`config.mk`:
```
export PLATFORM = asap7
export DESIGN_NAME = regfile_sb
export DESIGN_NICKNAME = d
export VERILOG_FILES = /design/src/rtl/regfile_sb.sv
export SDC_FILE = /design/constraint.sdc
export NUM_CORES = 2
export LEC_CHECK = 0
export BUFFER_PORTS_ARGS = -buffer_cell BUFx2_ASAP7_75t_R
export CAP_MARGIN = 0
export CORE_MARGIN = 2
export CORE_UTILIZATION = 35
export CORNER = BC
export CTS_CLUSTER_DIAMETER = 15
export DETAILED_ROUTE_END_ITERATION = 10
export GPL_ROUTABILITY_DRIVEN = 0
export MAX_ROUTING_LAYER = M5
export PLACE_DENSITY = 0.6
export SYNTH_ARGS = -nofsm -noshare
export SYNTH_HDL_FRONTEND = slang
export SYNTH_SLANG_ARGS = --single-unit
```
`constraint.sdc`:
```
# times in ps, capacitances in fF
create_clock -name clk -period 424 [get_ports clk]
set_input_delay 63.6 -clock clk [delete_from_list [all_inputs] [get_ports clk]]
set_output_delay 63.6 -clock clk [all_outputs]
set_load 1 [all_outputs]
```
`src/rtl/regfile_sb.sv`:
```
// regfile_sb: dual-read register file with an ALU write port, a byte-enabled
// load-return write port and a per-register busy scoreboard for loads in flight.
// Register 0 is hardwired to zero and can never be marked busy.
module regfile_sb #(
    parameter int DATA_W = 32,
    parameter int ADDR_W = 5,
    parameter int BYPASS = 1
) (
    input  logic                  clk,
    input  logic                  reset,

    input  logic [ADDR_W-1:0]     reg1_pi,
    input  logic [ADDR_W-1:0]     reg2_pi,
    output logic [DATA_W-1:0]     operand1_po,
    output logic [DATA_W-1:0]     operand2_po,
    output logic                  busy1_po,
    output logic                  busy2_po,
    output logic                  stall_po,

    input  logic [ADDR_W-1:0]     destReg_pi,
    input  logic                  we_i,
    input  logic [DATA_W-1:0]     writeData_pi,

    input  logic [ADDR_W-1:0]     ldReg_pi,
    input  logic                  ld_we_i,
    input  logic [DATA_W/8-1:0]   ld_be_pi,
    input  logic [DATA_W-1:0]     ldData_pi,

    input  logic                  issue_i,
    input  logic [ADDR_W-1:0]     issueReg_pi,

    output logic [ADDR_W:0]       pending_cnt_po,
    output logic                  err_po
);

    localparam int NUM_REGS = 2 ** ADDR_W;
    localparam int NUM_B    = DATA_W / 8;
    localparam logic [ADDR_W:0] CNT_ONE = {{ADDR_W{1'b0}}, 1'b1};

    logic [DATA_W-1:0]   regs_q [NUM_REGS];
    logic [NUM_REGS-1:0] busy_q;
    logic [NUM_REGS-1:0] busy_d;
    logic [ADDR_W:0]     cnt_q;
    logic [ADDR_W:0]     cnt_d;
    logic                err_q;

    logic                a_wr;
    logic                b_wr;
    logic                ab_same;
    logic [DATA_W-1:0]   b_merged;

    logic                issue_set;
    logic                ld_clr;
    logic                set_clr_same;
    logic                cnt_inc;
    logic                cnt_dec;
    logic                waw_hit;

    // Replace only the enabled byte lanes of the old word.
    function automatic logic [DATA_W-1:0] byte_merge(
        input logic [DATA_W-1:0] old_w,
        input logic [DATA_W-1:0] new_w,
        input logic [NUM_B-1:0]  be
    );
        logic [DATA_W-1:0] res;
        res = old_w;
        for (int b = 0; b < NUM_B; b++) begin
            if (be[b]) begin
                res[b*8 +: 8] = new_w[b*8 +: 8];
            end
        end
        return res;
    endfunction

    // Qualify write/issue requests; anything aimed at register 0 is dropped here.
    always_comb begin
        a_wr         = we_i && (destReg_pi != '0);
        b_wr         = ld_we_i && (ldReg_pi != '0);
        ab_same      = a_wr && b_wr && (destReg_pi == ldReg_pi);
        b_merged     = byte_merge(regs_q[ldReg_pi], ldData_pi, ld_be_pi);
        issue_set    = issue_i && (issueReg_pi != '0);
        ld_clr       = b_wr;
        set_clr_same = issue_set && ld_clr && (issueReg_pi == ldReg_pi);
    end

    // Register storage; port A is applied last so it overrides port B on a collision.
    always_ff @(posedge clk or negedge reset) begin
        if (!reset) begin
            for (int i = 0; i < NUM_REGS; i++) begin
                regs_q[i] <= '0;
            end
        end else begin
            if (b_wr && !ab_same) begin
                regs_q[ldReg_pi] <= b_merged;
            end
            if (a_wr) begin
                regs_q[destReg_pi] <= writeData_pi;
            end
        end
    end

    // Next busy vector: load return clears, issue sets, and set wins on the same register.
    always_comb begin
        busy_d = busy_q;
        if (ld_clr) begin
            busy_d[ldReg_pi] = 1'b0;
        end
        if (issue_set) begin
            busy_d[issueReg_pi] = 1'b1;
        end
        busy_d[0] = 1'b0;
    end

    // Pending count tracks busy bit transitions, so it moves by at most one per cycle.
    always_comb begin
        cnt_inc = issue_set && !busy_q[issueReg_pi];
        cnt_dec = ld_clr && busy_q[ldReg_pi] && !set_clr_same;
        waw_hit = issue_set && busy_q[issueReg_pi] && !set_clr_same;
        cnt_d   = cnt_q;
        case ({cnt_inc, cnt_dec})
            2'b10:   cnt_d = cnt_q + CNT_ONE;
            2'b01:   cnt_d = cnt_q - CNT_ONE;
            default: cnt_d = cnt_q;
        endcase
    end

    // Scoreboard state: busy bits, pending count and the sticky issue-over-busy error.
    always_ff @(posedge clk or negedge reset) begin
        if (!reset) begin
            busy_q <= '0;
            cnt_q  <= '0;
            err_q  <= 1'b0;
        end else begin
            busy_q <= busy_d;
            cnt_q  <= cnt_d;
            if (waw_hit) begin
                err_q <= 1'b1;
            end
        end
    end

    // Read port 1: stored value, optionally forwarded from this cycle's writes.
    always_comb begin
        operand1_po = '0;
        if (reset && (reg1_pi != '0)) begin
            operand1_po = regs_q[reg1_pi];
            if (BYPASS != 0) begin
                if (a_wr && (destReg_pi == reg1_pi)) begin
                    operand1_po = writeData_pi;
                end else if (b_wr && (ldReg_pi == reg1_pi)) begin
                    operand1_po = b_merged;
                end
            end
        end
    end

    // Read port 2: same forwarding rules as port 1.
    always_comb begin
        operand2_po = '0;
        if (reset && (reg2_pi != '0)) begin
            operand2_po = regs_q[reg2_pi];
            if (BYPASS != 0) begin
                if (a_wr && (destReg_pi == reg2_pi)) begin
                    operand2_po = writeData_pi;
                end else if (b_wr && (ldReg_pi == reg2_pi)) begin
                    operand2_po = b_merged;
                end
            end
        end
    end

    // Busy outputs: a load returning this cycle already satisfies the reader when bypassing.
    always_comb begin
        busy1_po = reset && busy_q[reg1_pi];
        busy2_po = reset && busy_q[reg2_pi];
        if ((BYPASS != 0) && ld_we_i && (ldReg_pi == reg1_pi)) begin
            busy1_po = 1'b0;
        end
        if ((BYPASS != 0) && ld_we_i && (ldReg_pi == reg2_pi)) begin
            busy2_po = 1'b0;
        end
        stall_po       = busy1_po || busy2_po;
        pending_cnt_po = cnt_q;
        err_po         = err_q;
    end

endmodule

```
### Word-level counts from Yosys, hierarchy flattened

Index checks and enable logic that the tools add are counted.
W data, S select, Z words.

| storage, ports and cells | value |
|---|---|
| memories | 0 |
| register bits | 1062 |
| logic and storage cells | 145 |
| output and inout bits | 74 |
| bits in latches | 0 |
| memory bits (read-only) | 0 |
| memory bits (writable) | 0 |

| cells by class | value |
|---|---|
| $mul | 0 |
| $lt $le $gt $ge | 12 |
| add/sub/neg operators | 2 |
| shifts and indexed selects | 0 |
| mux-type cells | 44 |
| div/mod/pow operators | 0 |
| bitwise gates (word level) | 7 |
| eq/ne operators | 8 |
| reduce and logical (&&, ||, !) cells | 37 |

Operators with widths:

| operator | count |
|---|---|
| $bwmux W1024 | 2 |
| $mux W1024 | 2 |
| $mux W32 | 16 |
| $bmux W32 S5 | 3 |
| $demux W32 S5 | 2 |
| $and A32 B32 Y32 | 1 |
| $mux W8 | 4 |
| $not A32 Y32 | 1 |
| $or A32 B32 Y32 | 1 |
| $eq A5 B5 Y1 | 6 |
| $logic_and A1 B1 Y1 | 27 |
| $reduce_bool A5 Y1 | 5 |
| $ge A6 B6 Y1 const B | 4 |
| $lt A5 B6 Y1 const B | 4 |
| $not A5 Y6 | 4 |
| $bmux W1 S5 | 4 |
| $lt A6 B1 Y1 const B | 2 |
| $pmux W6 S2 | 1 |
| $demux W1 S5 | 2 |
| $ge A5 B1 Y1 const B | 2 |
| $mux W1 | 8 |
| $add A6 B1 Y6 const B | 1 |
| $sub A6 B1 Y6 const B | 1 |
| $logic_not A1 Y1 | 3 |
| other kinds (4) | 4 |

### Longest topological paths before layout

| logic depth | value |
|---|---|
| word-level depth | 9 |
| gate-level depth with buffers | 14 |
| mapped depth without buffers | 12 |

### Least setup slack after synthesis

OpenSTA, ideal clock, no wires.

| path | value |
|---|---|
| kind | input-to-output |
| start | input reg1_pi[0] |
| end | output operand1_po[16] |
| buffers on the path | 4 |
| cell stages on the path | 11 |
| required time | 360.4 ps |
| slack | 69.2 ps |
| arrival | 291.2 ps |
| cells stage by stage | BUFx2 BUFx3 BUFx3 BUFx2 OA211x2 AO21x1 OA211x2 OR3x1 OA211x2 AO21x1 OA21x2 |

| between the ends | value |
|---|---|
| cells in the longest elaborated chain, start to end | 7 |
| elaborated cells between the ends (all ways) | 13 |

RTL lines:

| what | RTL line | text |
|---|---|---|
| from (decl) | 12 | `input logic [ADDR_W-1:0] reg1_pi,` |
| $not A5 Y6 (not written as such) | 146 | `operand1_po = regs_q[reg1_pi];` |
| $bmux W32 S5 | 146 |  |
| $mux W32 (not written as such) (2 in series) | 146 |  |
| $mux W32 | 150 | `end else if (b_wr && (ldReg_pi == reg1_pi)) begin` |
| $mux W32 | 148 | `if (a_wr && (destReg_pi == reg1_pi)) begin` |
| $mux W32 (*) | 145 | `if (reset && (reg1_pi != '0)) begin` |
| to (decl) | 14 | `output logic [DATA_W-1:0] operand1_po,` |

Mark *: on every way between the ends. The rest lies on a longest branch, timed or not. The select of a mux whose other input is x is not followed.

### Worst setup path after layout

| path | value |
|---|---|
| start | input reg1_pi[0] |
| end | output operand1_po[4] |

The elaborated chain is that of the path after synthesis.

==> results.rst <==
.. list-table::
   :header-rows: 1

   * - Metric
     - Value
   * - Final setup margin
     - -20.1 ps
   * - Setup total negative slack
     - -236 ps
   * - Synth top area cells
     - DFFASRHQNx1_ASAP7_75t_R 31%, OA211x2_ASAP7_75t_R 13%, NAND2x1_ASAP7_75t_R 9.8%, AO221x1_ASAP7_75t_R 8.6%, BUFx2_ASAP7_75t_R 6.2%
   * - Rows
     - 220
   * - Overall die height
     - approximately 64 µm
   * - Die X-Extent
     - ~64 µm
   * - Flip-flop and latch count after synthesis
     - 1030
   * - Clock sink count
     - around 1000
   * - Final net count
     - 11051
   * - Number of buffer cells added on primary ports
     - roughly 170
   * - Reg-to-Reg Start
     - busy_q[15]$_DFF_PN0_
   * - Post-Syn Area per Cell
     - about 0.12 µm²
   * - Worst vdd rail ir drop
     - 10.1 mV
   * - Kind of start point of the critical path
     - input port
   * - Required time of the critical path
     - roughly 360 ps
   * - Worst slack after detailed placement
     - -0.113 ps
   * - Core area
     - around 3500 µm²
   * - Commonest cells after routing, fill and taps aside
     - 1438 x OA211x2_ASAP7_75t_R, 1397 x NAND2x1_ASAP7_75t_R, 1030 x DFFASRHQNx1_ASAP7_75t_R, 1030 x TIEHIx1_ASAP7_75t_R, 870 x NOR2x1_ASAP7_75t_R
   * - Antenna Nets Post-Route
     - 0
   * - Worst min-delay path class
     - input port to register
   * - Maximum fanout along the worst path
     - 68
   * - Top-Level Pins
     - around 170
   * - Capture point of the critical path
     - operand1_po[4]
   * - Full die area
     - 4070 µm²
   * - Top_reg_cell synth
     - DFFASRHQNx1_ASAP7_75t_R
   * - Util after Layout
     - 38.4%
   * - Number of pins with negative max-slew slack in the final report
     - 16
   * - Max clock buf depth
     - 3
   * - Synthesis-to-finish area growth
     - 8.67%
   * - Category of the worst setup path capture point
     - output pin
   * - Final setup vio count
     - 38
   * - Clock-pin slew reported for the worst setup and hold paths after clock tree synthesis
     - between 10 and 15 ps
   * - Violated checks
     - max-slew violations, negative setup slack
   * - First drt pass iteration count
     - 8
   * - Number of buffers created by CTS
     - 59
   * - Power per standard cell area
     - about 12000 nW/µm²
   * - Count of unresolved DRC violations after routing
     - 0
   * - Classification of the worst setup path
     - input port to output pin
   * - Fraction of final layout cells sized beyond drive strength 1
     - about 30%
   * - Highest clock rate
     - 2.25 GHz
   * - Cell area after technology mapping
     - around 1300 µm²
   * - Routed wire length
     - a little over 60 mm
   * - Clock root buffer
     - BUFx16f_ASAP7_75t_R
   * - Commonest non-fill, non-tap cell in the layout
     - OA211x2_ASAP7_75t_R
   * - Lkg Pwr
     - between 700 and 800 nW
   * - Max-cap viol count
     - 0
   * - Per-cell routed wire length
     - 5.23 µm
   * - Global-route wire length before repair
     - slightly below 80 mm
   * - Filler instances
     - 16980
   * - Via Count
     - roughly 130k
   * - Library cell occupying the most area in the post-synthesis netlist
     - DFFASRHQNx1_ASAP7_75t_R
   * - Data arrival at the endpoint of the critical path
     - between 300 and 400 ps
   * - Area share of the leading cell type in the synthesized netlist
     - 31.2%
   * - Total overflow reported by the global router
     - 0
   * - Latest clock arrival within the worst-skew pair
     - approximately 88 ps
   * - Ys async rst share
     - between 90% and 100%
   * - Slack of the worst reg-to-reg path
     - between 100 and 150 ps
   * - Number of distinct library cells after synthesis
     - 46
   * - Fraction of the yosys area taken by sequential cells
     - 31.2%
   * - Antenna diode instance count
     - 0
   * - Sum of net half-perimeters after detailed placement
     - slightly below 40 mm
   * - Setup repair after global routing missed its margin
     - yes
   * - Post-Synthesis Cells
     - around 10000
   * - Min cycle time layout
     - about 440 ps
   * - Area of all sequential standard cells
     - approximately 390 µm²
   * - Vias in the first global route
     - between 90000 and 100k
   * - Fin Clk Skew
     - around 11 ps
   * - Total area of multi-input combinational cells
     - 734 µm²
   * - Average vias per placed instance
     - around 11
   * - Status
     - finished with violations
   * - Endpoints failing hold
     - 0
   * - Worst setup path start
     - reg1_pi[0]
   * - Destination of the worst register-to-register timing path
     - pending_cnt_po[4]$_DFFE_PN0P_
   * - Depth of the CTS H-tree
     - 2
   * - Syn. warnings
     - 1
   * - Register-to-Register Path Depth
     - 12
   * - Clock tree from TritonCTS
     - built
   * - Drt first-iter violations
     - ~6000
   * - Max-slew headroom
     - -2.63%
   * - Slew of the pin with the lowest slew margin
     - 328 ps
   * - Overall track demand over capacity in global routing
     - between 20 and 25%
   * - Largest net degree at the start of global routing
     - 103
   * - Effective utilization at floorplan
     - around a third
   * - Worst hold margin
     - 21.4 ps
   * - Period utilization
     - 105%
worst max-delay path, cell delays in order:
cell and delay (ps):
BUFx8_ASAP7_75t_R 21, BUFx12f_ASAP7_75t_R 23, OA211x2_ASAP7_75t_R 60, OR3x1_ASAP7_75t_R 22, AO21x1_ASAP7_75t_R 17, AOI21x1_ASAP7_75t_R 9, OR3x1_ASAP7_75t_R 16, NAND3x1_ASAP7_75t_R 8
OA211x2_ASAP7_75t_R 37, BUFx2_ASAP7_75t_R 20
registers in the layout, indices dropped and copies added, names as in the netlist:
signal / cells
regs_q: 992
pending_cnt_po: 6
err_po: 1
busy_q: 31
layer usage:
| metal | wire, µm | global-route usage [%] | vias to the layer above | part of all wire [%] |
|---|---|---|---|---|
| M1 | - | - | 37044 | - |
| M2 | 16700 | 35.9 | 69289 | 27 |
| M3 | 28500 | 34.4 | 17500 | 47 |
| M4 | 12900 | 8.35 | 2283 | 21 |
| M5 | 2940 | 4.22 | 0 | 4.8 |
| M6 | 0 | - | 0 | 0 |
| M7 | 0 | - | - | 0 |
repair_timing:
item / 4_1_cts / 5_1_grt
setup endpoints to repair: 14 / 32
hold endpoints to repair: 99 / 0
hold buffers: 19 / 0
gates resized for setup: 5 / 67
setup buffers: 53 / 13
pin swaps: 3 / 20
gates cloned: 0 / 1
through the flow:
stage / area [µm²] / power (mW) / std cells
after floorplan: 1300 / 11.7 / 11118
after global placement: 1320 / 12.7 / 11467
after detailed placement: 1320 / 12.8 / 11467
after CTS: 1360 / 16.5 / 11651
after global routing: 1360 / 17.0 / 11665
final: 1360 / 16.8 / 11665
cell usage after synthesis (2+ instances only):
cell type,n
OA211x2_ASAP7_75t_R,1438
NAND2x1_ASAP7_75t_R,1398
BUFx2_ASAP7_75t_R,1057
DFFASRHQNx1_ASAP7_75t_R,1030
NOR2x1_ASAP7_75t_R,870
AO21x1_ASAP7_75t_R,769
INVx1_ASAP7_75t_R,756
AO221x1_ASAP7_75t_R,739
OR3x1_ASAP7_75t_R,513
OA21x2_ASAP7_75t_R,474
AND3x1_ASAP7_75t_R,168
OAI21x1_ASAP7_75t_R,157
BUFx3_ASAP7_75t_R,123
AO22x1_ASAP7_75t_R,96
AO32x1_ASAP7_75t_R,94
OR2x2_ASAP7_75t_R,92
AND2x2_ASAP7_75t_R,67
OR4x1_ASAP7_75t_R,41
AND4x1_ASAP7_75t_R,27
OA31x2_ASAP7_75t_R,24
XOR2x2_ASAP7_75t_R,23
BUFx6f_ASAP7_75t_R,21
AO222x2_ASAP7_75t_R,15
OR5x1_ASAP7_75t_R,14
BUFx12f_ASAP7_75t_R,12
OA22x2_ASAP7_75t_R,11
AND3x4_ASAP7_75t_R,8
AOI21x1_ASAP7_75t_R,8
XNOR2x2_ASAP7_75t_R,8
BUFx4f_ASAP7_75t_R,6
AND3x2_ASAP7_75t_R,5
AND5x1_ASAP7_75t_R,3
AO33x2_ASAP7_75t_R,3
NOR3x1_ASAP7_75t_R,3
OAI22x1_ASAP7_75t_R,3
AOI22x1_ASAP7_75t_R,2
INVx2_ASAP7_75t_R,2
cells by family (layout without fill, tap and decap cells):
group                    after synthesis  in the layout  synth area share (%)
adder cells (fa/ha/maj)                1              1                0.0163
XOR/XNOR                              32             32                 0.411
flip-flops                          1030           1030                  31.2
AO/OA/AOI/OAI                       3834           3834                  35.5
buffers and inverters               1979           1864                  10.2
other                                  1           1030               0.00349
AND/OR/NAND/NOR                     3212           3212                  22.7
layout make-up:
class,instances,area share (%)
Clock buffer,78,2.10
Clock inverter,34,0.366
Sequential cell,1030,28.7
Inverter,759,2.46
Timing Repair Buffer,993,7.71
Multi-Input combinational cell,7079,53.9
Tap cell,662,1.42
Tie cell,1030,3.31
worst min-delay path by stage:
stage                                  start                             to  slack (ps)  cells after the start
2_1_floorplan  pending_cnt_po[3]$_DFFE_PN0P_  pending_cnt_po[3]$_DFFE_PN0P_          45                      1
3_3_place_gp             busy_q[8]$_DFF_PN0_            busy_q[8]$_DFF_PN0_          47                      2
3_5_place_dp            busy_q[20]$_DFF_PN0_           busy_q[20]$_DFF_PN0_          47                      2
4_1_cts                     writeData_pi[28]          regs_q[892]$_DFF_PN0_         0.2                      2
5_1_grt                     writeData_pi[28]          regs_q[988]$_DFF_PN0_          14                      2
6_report                             issue_i             err_po$_DFFE_PN0P_          21                      4
report_power, final:
part | switching [mW] | leakage, nW | internal [mW] | total [mW]
clock | 1.56 | 32.1 | 2.09 | 3.65
sequential | 1.46 | 121 | 4.84 | 6.30
combinational | 3.18 | 583 | 3.63 | 6.81
Note: power is estimated with default switching activity, not from simulation.
